$ cat config.mk
export PLATFORM = asap7
export DESIGN_NAME = alu_16bit_flat
export DESIGN_NICKNAME = d
export VERILOG_FILES = /design/src/rtl/alu_16bit_if.sv /design/src/rtl/alu_16bit.sv /design/src/flat_wrapper.sv
export SDC_FILE = /design/constraint.sdc
export NUM_CORES = 1
export LEC_CHECK = 0
export BUFFER_PORTS_ARGS = -buffer_cell BUFx3_ASAP7_75t_R
export CAP_MARGIN = 20
export CORE_AREA = 1 1 17.5 34.1
export CORNER = WC
export DETAILED_ROUTE_END_ITERATION = 12
export DIE_AREA = 0 0 18.5 35.1
export GPL_ROUTABILITY_DRIVEN = 0
export PLACE_DENSITY = 0.76
export SYNTH_ARGS = -nofsm -noshare
export SYNTH_HDL_FRONTEND = slang
export SYNTH_SLANG_ARGS = --single-unit
$ cat constraint.sdc
# times in ps, capacitances in fF
create_clock -name clk -period 7040 [get_ports clk]
set_clock_uncertainty 5 [all_clocks]
set_input_delay 1056 -clock clk [delete_from_list [all_inputs] [get_ports clk]]
set_output_delay 1056 -clock clk [all_outputs]
set_load 2 [all_outputs]
$ cat src/rtl/alu_16bit_if.sv
// -----------------------------------------------------------------------------
// alu_16bit_if
// Operand/result bundle between the register file / controller and the ALU.
//
// Signals (WIDTH = operand width, result is WIDTH+1 bits):
//   a, b        operands from the register file
//   alu_fun     4-bit operation select
//   alu_out     registered WIDTH+1 bit result
//   Arith_flag  operation class 0-3   (combinational decode of alu_fun)
//   Logic_flag  operation class 4-9
//   CMP_flag    operation class 10-12
//   Shift_flag  operation class 13-14
// With ALU_ENABLE_EN defined:
//   enable      capture qualifier for alu_out
//   out_valid   high for the cycle after a qualified capture
//
// Modports: master = register file / controller side, slave = ALU side.
// -----------------------------------------------------------------------------
interface alu_16bit_if #(
    parameter int WIDTH = 16
);
    logic [WIDTH-1:0] a;
    logic [WIDTH-1:0] b;
    logic [3:0]       alu_fun;
    logic [WIDTH:0]   alu_out;
    logic             Arith_flag;
    logic             Logic_flag;
    logic             CMP_flag;
    logic             Shift_flag;
`ifdef ALU_ENABLE_EN
    logic             enable;
    logic             out_valid;
`endif

`ifdef ALU_ENABLE_EN
    modport master (
        output a, b, alu_fun, enable,
        input  alu_out, Arith_flag, Logic_flag, CMP_flag, Shift_flag, out_valid
    );

    modport slave (
        input  a, b, alu_fun, enable,
        output alu_out, Arith_flag, Logic_flag, CMP_flag, Shift_flag, out_valid
    );
`else
    modport master (
        output a, b, alu_fun,
        input  alu_out, Arith_flag, Logic_flag, CMP_flag, Shift_flag
    );

    modport slave (
        input  a, b, alu_fun,
        output alu_out, Arith_flag, Logic_flag, CMP_flag, Shift_flag
    );
`endif
endinterface : alu_16bit_if

$ cat src/rtl/alu_16bit.sv
// -----------------------------------------------------------------------------
// alu_16bit
// Registered ALU with 16 operations selected by a 4-bit function code.
// Operands are zero-extended to WIDTH+1 bits, the result is computed
// combinationally and captured on the rising clock edge (one-cycle latency).
// The four class flags are a pure combinational decode of alu_fun and are
// not touched by reset.
//
// Ports:
//   clk    system clock, rising edge active
//   rst_n  asynchronous active-low reset, clears alu_out (and out_valid)
//   bus    alu_16bit_if.slave: a, b, alu_fun in; alu_out and flags out
//
// Optional feature macro: ALU_ENABLE_EN
//   Defined   -> bus.enable qualifies the capture, bus.out_valid reports it.
//   Undefined -> alu_out captures a new result on every rising edge.
// -----------------------------------------------------------------------------
module alu_16bit #(
    parameter int WIDTH = 16
) (
    input  logic           clk,
    input  logic           rst_n,
    alu_16bit_if.slave     bus
);

    localparam logic [WIDTH:0] RES_ZERO = {(WIDTH+1){1'b0}};
    localparam logic [WIDTH:0] RES_EQ   = {{WIDTH{1'b0}}, 1'b1};
    localparam logic [WIDTH:0] RES_GT   = {{(WIDTH-1){1'b0}}, 2'b10};
    localparam logic [WIDTH:0] RES_LT   = {{(WIDTH-1){1'b0}}, 2'b11};

    // Operation codes
    localparam logic [3:0] OP_ADD  = 4'd0;
    localparam logic [3:0] OP_SUB  = 4'd1;
    localparam logic [3:0] OP_MUL  = 4'd2;
    localparam logic [3:0] OP_DIV  = 4'd3;
    localparam logic [3:0] OP_AND  = 4'd4;
    localparam logic [3:0] OP_OR   = 4'd5;
    localparam logic [3:0] OP_NAND = 4'd6;
    localparam logic [3:0] OP_NOR  = 4'd7;
    localparam logic [3:0] OP_XOR  = 4'd8;
    localparam logic [3:0] OP_XNOR = 4'd9;
    localparam logic [3:0] OP_EQ   = 4'd10;
    localparam logic [3:0] OP_GT   = 4'd11;
    localparam logic [3:0] OP_LT   = 4'd12;
    localparam logic [3:0] OP_SHR  = 4'd13;
    localparam logic [3:0] OP_SHL  = 4'd14;
    localparam logic [3:0] OP_NOP  = 4'd15;

    logic [WIDTH:0] a_ext_s;
    logic [WIDTH:0] b_ext_s;
    logic [WIDTH:0] result_s;
    logic           arith_s;
    logic           logic_s;
    logic           cmp_s;
    logic           shift_s;
    logic [WIDTH:0] alu_out_r;
`ifdef ALU_ENABLE_EN
    logic           out_valid_r;
`endif

    // Zero-extend both operands so every operation works on WIDTH+1 bits;
    // the inverting logic ops therefore set the top bit.
    assign a_ext_s = {1'b0, bus.a};
    assign b_ext_s = {1'b0, bus.b};

    // Result datapath: all arithmetic wraps/truncates to WIDTH+1 bits.
    always_comb begin
        result_s = RES_ZERO;
        case (bus.alu_fun)
            OP_ADD:  result_s = a_ext_s + b_ext_s;
            OP_SUB:  result_s = a_ext_s - b_ext_s;
            OP_MUL:  result_s = a_ext_s * b_ext_s;
            OP_DIV: begin
                // Divide-by-zero is defined to return zero.
                if (b_ext_s == RES_ZERO) begin
                    result_s = RES_ZERO;
                end else begin
                    result_s = a_ext_s / b_ext_s;
                end
            end
            OP_AND:  result_s = a_ext_s & b_ext_s;
            OP_OR:   result_s = a_ext_s | b_ext_s;
            OP_NAND: result_s = ~(a_ext_s & b_ext_s);
            OP_NOR:  result_s = ~(a_ext_s | b_ext_s);
            OP_XOR:  result_s = a_ext_s ^ b_ext_s;
            OP_XNOR: result_s = ~(a_ext_s ^ b_ext_s);
            OP_EQ: begin
                if (bus.a == bus.b) begin
                    result_s = RES_EQ;
                end else begin
                    result_s = RES_ZERO;
                end
            end
            OP_GT: begin
                if (bus.a > bus.b) begin
                    result_s = RES_GT;
                end else begin
                    result_s = RES_ZERO;
                end
            end
            OP_LT: begin
                if (bus.a < bus.b) begin
                    result_s = RES_LT;
                end else begin
                    result_s = RES_ZERO;
                end
            end
            // Logical right shift: zero fills the vacated MSBs.
            OP_SHR:  result_s = {2'b00, bus.a[WIDTH-1:1]};
            // Left shift into the extra bit: a's MSB lands in bit WIDTH.
            OP_SHL:  result_s = {bus.a, 1'b0};
            OP_NOP:  result_s = RES_ZERO;
            default: result_s = RES_ZERO;
        endcase
    end

    // Operation-class decode; one-hot, all low for the no-op code.
    always_comb begin
        arith_s = 1'b0;
        logic_s = 1'b0;
        cmp_s   = 1'b0;
        shift_s = 1'b0;
        case (bus.alu_fun)
            OP_ADD, OP_SUB, OP_MUL, OP_DIV:                     arith_s = 1'b1;
            OP_AND, OP_OR, OP_NAND, OP_NOR, OP_XOR, OP_XNOR:    logic_s = 1'b1;
            OP_EQ, OP_GT, OP_LT:                                cmp_s   = 1'b1;
            OP_SHR, OP_SHL:                                     shift_s = 1'b1;
            OP_NOP:                                             arith_s = 1'b0;
            default:                                            arith_s = 1'b0;
        endcase
    end

    assign bus.Arith_flag = arith_s;
    assign bus.Logic_flag = logic_s;
    assign bus.CMP_flag   = cmp_s;
    assign bus.Shift_flag = shift_s;

`ifdef ALU_ENABLE_EN
    // Result register, qualified by enable; out_valid marks a fresh capture.
    always_ff @(posedge clk or negedge rst_n) begin
        if (!rst_n) begin
            alu_out_r   <= RES_ZERO;
            out_valid_r <= 1'b0;
        end else if (bus.enable) begin
            alu_out_r   <= result_s;
            out_valid_r <= 1'b1;
        end else begin
            alu_out_r   <= alu_out_r;
            out_valid_r <= 1'b0;
        end
    end

    assign bus.out_valid = out_valid_r;
`else
    // Result register, captures every rising edge.
    always_ff @(posedge clk or negedge rst_n) begin
        if (!rst_n) begin
            alu_out_r <= RES_ZERO;
        end else begin
            alu_out_r <= result_s;
        end
    end
`endif

    assign bus.alu_out = alu_out_r;

endmodule : alu_16bit

$ cat src/flat_wrapper.sv
// flat-port wrapper written by rule: the top's interface ports become plain ports
module alu_16bit_flat 
#(
    parameter int WIDTH = 16
)
  (clk, rst_n, bus_a, bus_b, bus_alu_fun, bus_alu_out, bus_Arith_flag, bus_Logic_flag, bus_CMP_flag, bus_Shift_flag);
  alu_16bit_if #(.WIDTH(WIDTH)) bus_i ();
  input  logic clk;
  input  logic rst_n;
  input wire logic [$bits(bus_i.a)-1:0] bus_a;
  input wire logic [$bits(bus_i.b)-1:0] bus_b;
  input wire logic [$bits(bus_i.alu_fun)-1:0] bus_alu_fun;
  output wire logic [$bits(bus_i.alu_out)-1:0] bus_alu_out;
  output wire logic [$bits(bus_i.Arith_flag)-1:0] bus_Arith_flag;
  output wire logic [$bits(bus_i.Logic_flag)-1:0] bus_Logic_flag;
  output wire logic [$bits(bus_i.CMP_flag)-1:0] bus_CMP_flag;
  output wire logic [$bits(bus_i.Shift_flag)-1:0] bus_Shift_flag;
  assign bus_i.a = bus_a;
  assign bus_i.b = bus_b;
  assign bus_i.alu_fun = bus_alu_fun;
  assign bus_alu_out = bus_i.alu_out;
  assign bus_Arith_flag = bus_i.Arith_flag;
  assign bus_Logic_flag = bus_i.Logic_flag;
  assign bus_CMP_flag = bus_i.CMP_flag;
  assign bus_Shift_flag = bus_i.Shift_flag;
  alu_16bit #(.WIDTH(WIDTH)) u_core (.clk(clk), .rst_n(rst_n), .bus(bus_i));
endmodule
==> results.yml, run 1 <==
floorplanning:
  die_h_um: 35.10
  start_util_pct: 59.37
  die_x_um: 18.50
  io_pins: 59
  coreArea_um2: 542.5
  rows: 122
  dieArea_um2: 649.4
placed_design:
  portBuffers: 58
  hpwl_um: 6518
  place_inst: 2950
  dpl_cell_area_um2: 315.9
setup_path:
  critical_path.top_delay_family: "compound AO/OA/AOI/OAI gates"
  slowest_stage: "AO221x1"
  path_class: "in2reg"
  cp.required_ps: 7068
  crit_path_max_fanout: 33
  crit_arrival_ps: 6219
  cp_slowest_stage_delay_ps: 131
  path_buf_inv: 6
  critPathCaptureType: "flip-flop"
  startpoint: "bus_b[12]"
  critPathLaunchType: "primary input"
route:
  num_vias: 27680
  wire_per_inst_um: 2.945
  wl_um: 8699
  remaining_drc_errors: 0
  drtIter0Drc: 813
  firstDrtPassIters: 4
  ant_nets: 0
  avgViaCountPerCell: 9.371
clock_network:
  post_cts_resized: 0
  cts_hold_buf: 0
  postCtsSetupBuffers: 0
  cts.path.max_buffers: 2
  cts_buffers: 3
  cts_tree: "built"
  cts_root_buf: "BUFx8"
  ctsHtreeMaxLevel: 1
  clock_sinks: 17
  clk_pin_slew_ps: 22
layout:
  layout_common_cells: "AND2x2 (283), INVx1 (243), XNOR2x2 (202)"
  fillers: 2960
  final_design_area_no_fill_um2: 316.5
  largest_register_ffs: 17
  antennaDiodeCount: 0
  final_nets: 2852
  post_route_cells_drive_above_1_share_pct: 43.54
  area_growth_pct: -1.729
  mostFrequentLayoutCell: "AND2x2"
  finalCoreUtilization_pct: 58.34
  stdcell_count: 2954
synth:
  synthFlopType: "DFFASRHQNx1"
  avgSynthCellArea_um2: 0.1143
  synth_comb_area_leader: "simple AND/OR/NAND/NOR gates"
  ys_seq_area_share_pct: 2.001
  synth-simple-area-share_pct: 31.53
  yosys_warnings: 1
  synth_area_um2: 322.1
  synth_compound_area_share_pct: 31.36
  synth_xor_area_share_pct: 13.76
  yosysTopAreaCell: "XNOR2x2"
  ys_types: 59
  synthTopCellsByArea: "XNOR2x2 (10%), AND2x2 (7.7%), FAx1 (6.5%)"
  netlist_instances: 2818
  async_flop_share_pct: 100.0
  synthAdderAreaFrac_pct: 11.33
  ys_ff_latch: 17
  netlist.area_leader.share_pct: 10.06
sta:
  fin_crit_sh_pct: 87.94
  slew_viol_final: 0
  whs_ps: 988.0
  relSlewSlack_pct: 12.61
  setup_viol_count_final: 0
  hold_viol_final: 0
  fmax_ghz: 0.1615
  setup_tns_ps: 0
  rsz0062_at_grt: "no"
  worst_slew_pin_slew_ps: 279.6
  fin_crit_ps: 6191
global_routing:
  grt_pass1_vias: 24250
  grt_pass1_wl_um: 13080
  grt_overflow: 0
  grt_max_degree: 50
  grt.total_usage_pct: 15.52
run:
  drv_cap: 0
power:
  ir_drop_uv: 1178
  powerDensity_nw_per_um2: 335.3
  p_leak_nw: 3241
worst_hold_path:
  worstHoldPathType: "in2async"
status:
  status: "completed"
## cell usage after synthesis (all sizes together), types with 8 or more instances
library cell / n
AND2: 290
AND3: 124
AND4: 59
AND5: 22
AO21: 178
AO211: 35
AO22: 9
AO221: 82
AO222: 8
AO31: 20
AO32: 29
AOI21: 51
AOI211: 26
AOI22: 15
AOI221: 13
BUF: 213
DFFASRHQN: 17
FA: 103
INV: 249
MAJ: 118
NAND2: 166
NAND3: 38
NOR2: 70
NOR3: 20
OA21: 97
OA211: 101
OA22: 13
OA31: 25
OAI21: 52
OAI22: 11
OR2: 71
OR3: 108
OR4: 67
OR5: 28
XNOR2: 217
XOR2: 58
## metrics by stage
stage | worst slack (ps) | power [mW]
floorplan | 1473 | 0.09462
global placement | 940.4 | 0.1026
detailed placement | 848.6 | 0.1034
CTS | 916.8 | 0.1057
global route | 721.6 | 0.1101
finish | 848.9 | 0.1061
## power breakdown
part	switching [mW]	internal, mW	leakage [nW]	total [mW]
clock	0.000835	0.00124	10.8	0.00209
sequential	0.000174	0.00288	40.3	0.00310
combinational	0.0470	0.0507	3190	0.101
## logic make-up (layout without fill, tap and decap cells)
| group | after synthesis | in the layout |
|---|---|---|
| other | 1 | 17 |
| adders and majority gates | 221 | 221 |
| AOI/OAI and AO/OA | 779 | 779 |
| xor gates and xnor gates | 275 | 275 |
| buffers and inverters | 462 | 338 |
| and+or+nand+nor | 1063 | 1063 |
| DFF | 17 | 17 |
## layer usage
metal | global-route usage [%] | wire [um]
M5 | 1.982 | 181
M7 | 0.04274 | 3
M3 | 34.23 | 4538
M6 | 0 | 14
M4 | 3.324 | 1310
M2 | 34.88 | 2650
## worst paths after layout
path | slack, ps | endpoint | cells past startpoint
max in group asynchronous | 6018 | u_core.bus.alu_out[16] | 1
worst min-delay path | 988 | u_core.bus.alu_out[10] | 1
worst max-delay path | 849 | u_core.bus.alu_out[0] | 82
min in group clk | 1087 | u_core.bus.alu_out[16] | 5
## final cells by class
cell class / instances / area [um^2] / area share, %
inverter: 249 / 10.98 / 3.469
sequential: 17 / 6.444 / 2.036
tie: 17 / 0.7436 / 0.2349
tap: 244 / 7.115 / 2.248
multi-input combinational: 2338 / 283.4 / 89.53
clock buffer: 4 / 0.5978 / 0.1889
timing repair buffer: 85 / 7.261 / 2.294
No activity file was read; power rests on OpenSTA's default activity.
==> run 2: changes to the inputs <==
REMOVE_ABC_BUFFERS = 1   (was unset)
==> run 2 against run 1 <==
Sequential power is essentially flat. Cell area grew 0.29%. Critical endpoint unchanged. Non-clock buffer count grew 13. Clock power shrank 9.6%. Count of clock-buffer cells in the layout is the same. Worst setup slack lost 14 ps.
==> results.yml, run 2 (synthesized netlist as in run 1, its figures left out) <==
power:
  ir_drop_uv: 650.7
  clockPowerShare_pct: 1.8
  p_sw_mw: 0.04867
  totalPowerFinal_mw: 0.1068
  pwr-share-seq_pct: 2.9
  p_int_mw: 0.05492
  powerDensity_nw_per_um2: 336.6
  p_leak_nw: 3254
  p_comb_share_pct: 95.3
  p_sw_share_pct: 45.55
floorplanning:
  dieArea_um2: 649.4
  die_h_um: 35.10
  start_util_pct: 59.37
  rows: 122
  die_x_um: 18.50
  coreArea_um2: 542.5
  io_pins: 59
route:
  firstDrtPassIters: 7
  remaining_drc_errors: 0
  wl_um: 8966
  avgViaCountPerCell: 9.438
  drtIter0Drc: 870
  ant_nets: 0
  wire_per_inst_um: 3.022
  num_vias: 28000
setup_path:
  path_class: "in2reg"
  slowest_stage: "AO221x1"
  crit_path_max_fanout: 22
  critPathLaunchType: "primary input"
  cp_slowest_stage_delay_ps: 132
  critPathCaptureType: "flip-flop"
  cp.required_ps: 7063
  cpMostUsedCell: "OA211x2"
  crit_arrival_ps: 6228
sta:
  fmax_ghz: 0.1612
  hold_viol_final: 0
  fin_crit_sh_pct: 88.14
  setup_tns_ps: 0
  whs_ps: 989.6
  rsz0062_at_grt: "no"
  fin_crit_ps: 6205
  worst_slew_pin_slew_ps: 248.9
  relSlewSlack_pct: 22.21
  setup_viol_count_final: 0
  slew_viol_final: 0
global_routing:
  grt_max_degree: 50
  grt_pass1_wl_um: 13310
  grt_pass1_vias: 23970
  grt.total_usage_pct: 15.93
  grt_overflow: 0
layout:
  area_growth_pct: -1.440
  mostFrequentLayoutCell: "AND2x2"
  post_route_cells_drive_above_1_share_pct: 43.81
  largest_register_ffs: 17
  layout_common_cells: "AND2x2 (283), INVx1 (243), XNOR2x2 (202)"
  final_nets: 2865
  antennaDiodeCount: 0
  fillers: 2986
clock_network:
  post_cts_resized: 0
  cts_buffers: 3
  postCtsSetupBuffers: 0
  clock_sinks: 17
  ctsHtreeMaxLevel: 1
  cts_hold_buf: 0
  clk_pin_slew_ps: 19
  cts_tree: "built"
  cts_root_buf: "BUFx8"
  cts.path.max_buffers: 2
worst_hold_path:
  worstHoldPathType: "in2async"
status:
  status: "completed"
run:
  drv_cap: 0
placed_design:
  hpwl_um: 6911
  portBuffers: 58
[run 2: worst paths after layout]
check,startpoint,end,cells past startpoint
hold / removal,rst_n,u_core.bus.alu_out[14],1
max in group asynchronous,rst_n,u_core.bus.alu_out[6],1
setup / recovery,bus_b[15],u_core.bus.alu_out[0],82
min in group clk,bus_alu_fun[2],u_core.bus.alu_out[16],5
[run 2: routing by layer]
metal  vias up  wire length (um)  share of wire (%)  GRT usage [%]
M1        9713                 -                  -              -
M2       15360              2618                 29          34.20
M3        2626              4687                 52          35.38
M4         282              1261                 14          2.862
M5          14               384                4.3          3.982
M6           4                 6              0.067        0.01940
M7           -                 6              0.067         0.1026
[run 2: critical path: cells and delay by family]
| family | cells | cell delay (ps) |
|---|---|---|
| compound gates | 32 | 2081 |
| simple gates | 27 | 1813 |
| xor+xnor | 9 | 493 |
| fa+ha+maj | 7 | 486 |
| buf+inv | 7 | 252 |
[run 2: area by class of cell]
| type | instances | area [um^2] | area share (%) |
|---|---|---|---|
| Inverter | 249 | 10.98 | 3.458 |
| Sequential cell | 17 | 6.444 | 2.030 |
| Timing Repair Buffer | 98 | 8.194 | 2.581 |
| Clock buffer | 4 | 0.5978 | 0.1883 |
| Tap cell | 244 | 7.115 | 2.241 |
| Tie cell | 17 | 0.7436 | 0.2342 |
| Multi-Input combinational cell | 2338 | 283.4 | 89.27 |
[run 2: power groups by stage]
stage	sequential (mW)	clock, mW	combinational, mW
finish	0.00309	0.00189	0.102
global route	0.00311	0.00196	0.105
CTS	0.00309	0.00190	0.101
detailed placement	0.00313	0	0.101
global placement	0.00313	0	0.100
floorplan	0.00312	0	0.0870
[run 2: through the flow]
| step | utilization (%) | area, um^2 | std cells | worst slack, ps |
|---|---|---|---|---|
| 2_1_floorplan | - | 301.5 | 2621 | 1215 |
| 3_3_place_gp | 58.40 | 316.9 | 2963 | 940.9 |
| 3_5_place_dp | 58.40 | 316.9 | 2963 | 863.0 |
| 4_1_cts | 58.51 | 317.5 | 2967 | 923.9 |
| 5_1_grt | 58.51 | 317.5 | 2967 | 711.7 |
| 6_report | 58.51 | 317.5 | 2967 | 835.1 |
==> run 3: changes to the inputs <==
--- a/config.mk
+++ b/config.mk
@@ -8,10 +8,11 @@
 export BUFFER_PORTS_ARGS = -buffer_cell BUFx3_ASAP7_75t_R
 export CAP_MARGIN = 20
-export CORE_AREA = 1 1 17.5 34.1
+export CORE_AREA = 1 1 22.6 44.3
 export CORNER = WC
 export DETAILED_ROUTE_END_ITERATION = 12
-export DIE_AREA = 0 0 18.5 35.1
+export DIE_AREA = 0 0 23.6 45.3
 export GPL_ROUTABILITY_DRIVEN = 0
-export PLACE_DENSITY = 0.76
+export PLACE_DENSITY = 0.49
+export RECOVER_POWER = 25
 export REMOVE_ABC_BUFFERS = 1
 export SYNTH_ARGS = -nofsm -noshare
==> constraint.sdc (replaced) <==
# times in ps, capacitances in fF
create_clock -name clk -period 7040 [get_ports clk]
set_clock_uncertainty 5 [all_clocks]
set_input_delay 1408 -clock clk [delete_from_list [all_inputs] [get_ports clk]]
set_output_delay 1408 -clock clk [all_outputs]
set_load 2 [all_outputs]
==> run 3 against run 2 <==
Power up 2.7%. Fmax down 5.2%. Wire length up 17%. Critical path depth down 3. Highest routed layer is now M5. Worst hold slack better by 390 ps. Flip-flop and latch count unchanged. Combinational power about the same. Global-route usage down 4.7 points. Critical endpoint unchanged. Final cell count up 2.5%.
==> results.yml, run 3 (synthesized netlist as in run 1, its figures left out) <==
clock_network:
  clock_sinks: 17
  clk_pin_slew_ps: 14
  cts.path.max_buffers: 2
  postCtsSetupBuffers: 0
  cts_hold_buf: 0
  cts_tree: "built"
  ctsHtreeMaxLevel: 1
  post_cts_resized: 0
  cts_root_buf: "BUFx16f"
  cts_buffers: 3
route:
  firstDrtPassIters: 4
  drtIter0Drc: 673
  ant_nets: 0
  avgViaCountPerCell: 9.121
  wire_per_inst_um: 3.436
  remaining_drc_errors: 0
  wl_um: 10450
  num_vias: 27740
sta:
  worst_slew_pin_slew_ps: 266.2
  fin_crit_ps: 6543
  setup_viol_count_final: 0
  setup_tns_ps: 0
  rsz0062_at_grt: "no"
  hold_viol_final: 0
  relSlewSlack_pct: 16.82
  fin_crit_sh_pct: 92.94
  fin_ws_ps: 496.7
  whs_ps: 1383
  fmax_ghz: 0.1528
  slew_viol_final: 0
placed_design:
  place_inst: 3037
  portBuffers: 58
  dpl_worst_slack_ps: 499.3
  dpl_cell_area_um2: 319.3
  hpwl_um: 8064
floorplanning:
  die_h_um: 45.30
  dieArea_um2: 1069
  coreArea_um2: 930.8
  rows: 160
  die_x_um: 23.60
  io_pins: 59
  start_util_pct: 34.60
setup_path:
  cpMostUsedCell: "OA211x2"
  path_class: "in2reg"
  critPathCaptureType: "flip-flop"
  critical_path.top_delay_family: "compound AO/OA/AOI/OAI gates"
  cp_slowest_stage_delay_ps: 130
  path_buf_inv: 6
  slowest_stage: "AO221x1"
  crit_path_max_fanout: 22
  critPathLaunchType: "primary input"
  cp.required_ps: 7052
  crit_arrival_ps: 6556
global_routing:
  grt_pass1_wl_um: 14920
  grt_max_degree: 50
  grt_overflow: 0
  grt_pass1_vias: 23710
  grt.total_usage_pct: 11.26
layout:
  layout_common_cells: "AND2x2 (283), INVx1 (242), XNOR2x2 (202)"
  final_nets: 2863
  final_design_area_no_fill_um2: 320.3
  area_growth_pct: -0.5523
  mostFrequentLayoutCell: "AND2x2"
  stdcell_count: 3041
  largest_register_ffs: 17
  antennaDiodeCount: 0
  finalCoreUtilization_pct: 34.41
  post_route_cells_drive_above_1_share_pct: 43.81
power:
  powerDensity_nw_per_um2: 342.5
  totalPowerFinal_mw: 0.1097
  p_leak_nw: 3272
  ir_drop_uv: 435.0
status:
  status: "completed"
run:
  drv_cap: 0
worst_hold_path:
  worstHoldPathType: "in2async"
==> run 3: cell count changes in the layout (fill, tap and decap cells not counted), moves of 2 or more <==
cell / before / now
BUFx2: 35 / 27
BUFx5: 4 / 6
BUFx6f: 0 / 3
BUFx16f: 0 / 3
BUFx8: 3 / 0
==> run 3: power breakdown <==
| group | internal, mW | switching [mW] | total (mW) |
|---|---|---|---|
| Sequential | 0.00289 | 0.000269 | 0.00320 |
| Clock | 0.00241 | 0.00110 | 0.00353 |
| Combinational | 0.0509 | 0.0489 | 0.103 |
| Total | 0.0562 | 0.0503 | 0.110 |
==> run 3: layout make-up <==
type / count / area, um^2
well taps: 320 / 9.331
tie cells: 17 / 0.7436
repair buffers: 96 / 8.384
multi-input cells: 2338 / 283.4
fillers: 4695 / 610.5
clock buffers: 4 / 1.035
flip-flops and latches: 17 / 6.444
inverters: 249 / 10.99
==> run 3: layer usage <==
layer / share of wire, % / vias up / wire [um] / GRT usage (%)
M7: 0 / - / 0 / 0
M1: - / 9706 / - / -
M4: 8.1 / 109 / 850 / 1.405
M3: 53 / 1754 / 5493 / 25.25
M6: 0 / 0 / 0 / 0
M2: 38 / 16170 / 3921 / 26.03
M5: 1.8 / 0 / 184 / 1.174
==> run 3: worst max-delay path by stage <==
| stage | to | from | slack, ps | depth (start not counted) |
|---|---|---|---|---|
| floorplan | u_core.bus.alu_out[0] | bus_b[14] | 863 | 81 |
| global placement | u_core.bus.alu_out[0] | bus_b[15] | 554 | 82 |
| detailed placement | u_core.bus.alu_out[0] | bus_b[15] | 499 | 82 |
| CTS | u_core.bus.alu_out[0] | bus_b[15] | 550 | 82 |
| global route | u_core.bus.alu_out[0] | bus_b[15] | 346 | 79 |
| finish | u_core.bus.alu_out[0] | bus_b[15] | 497 | 79 |
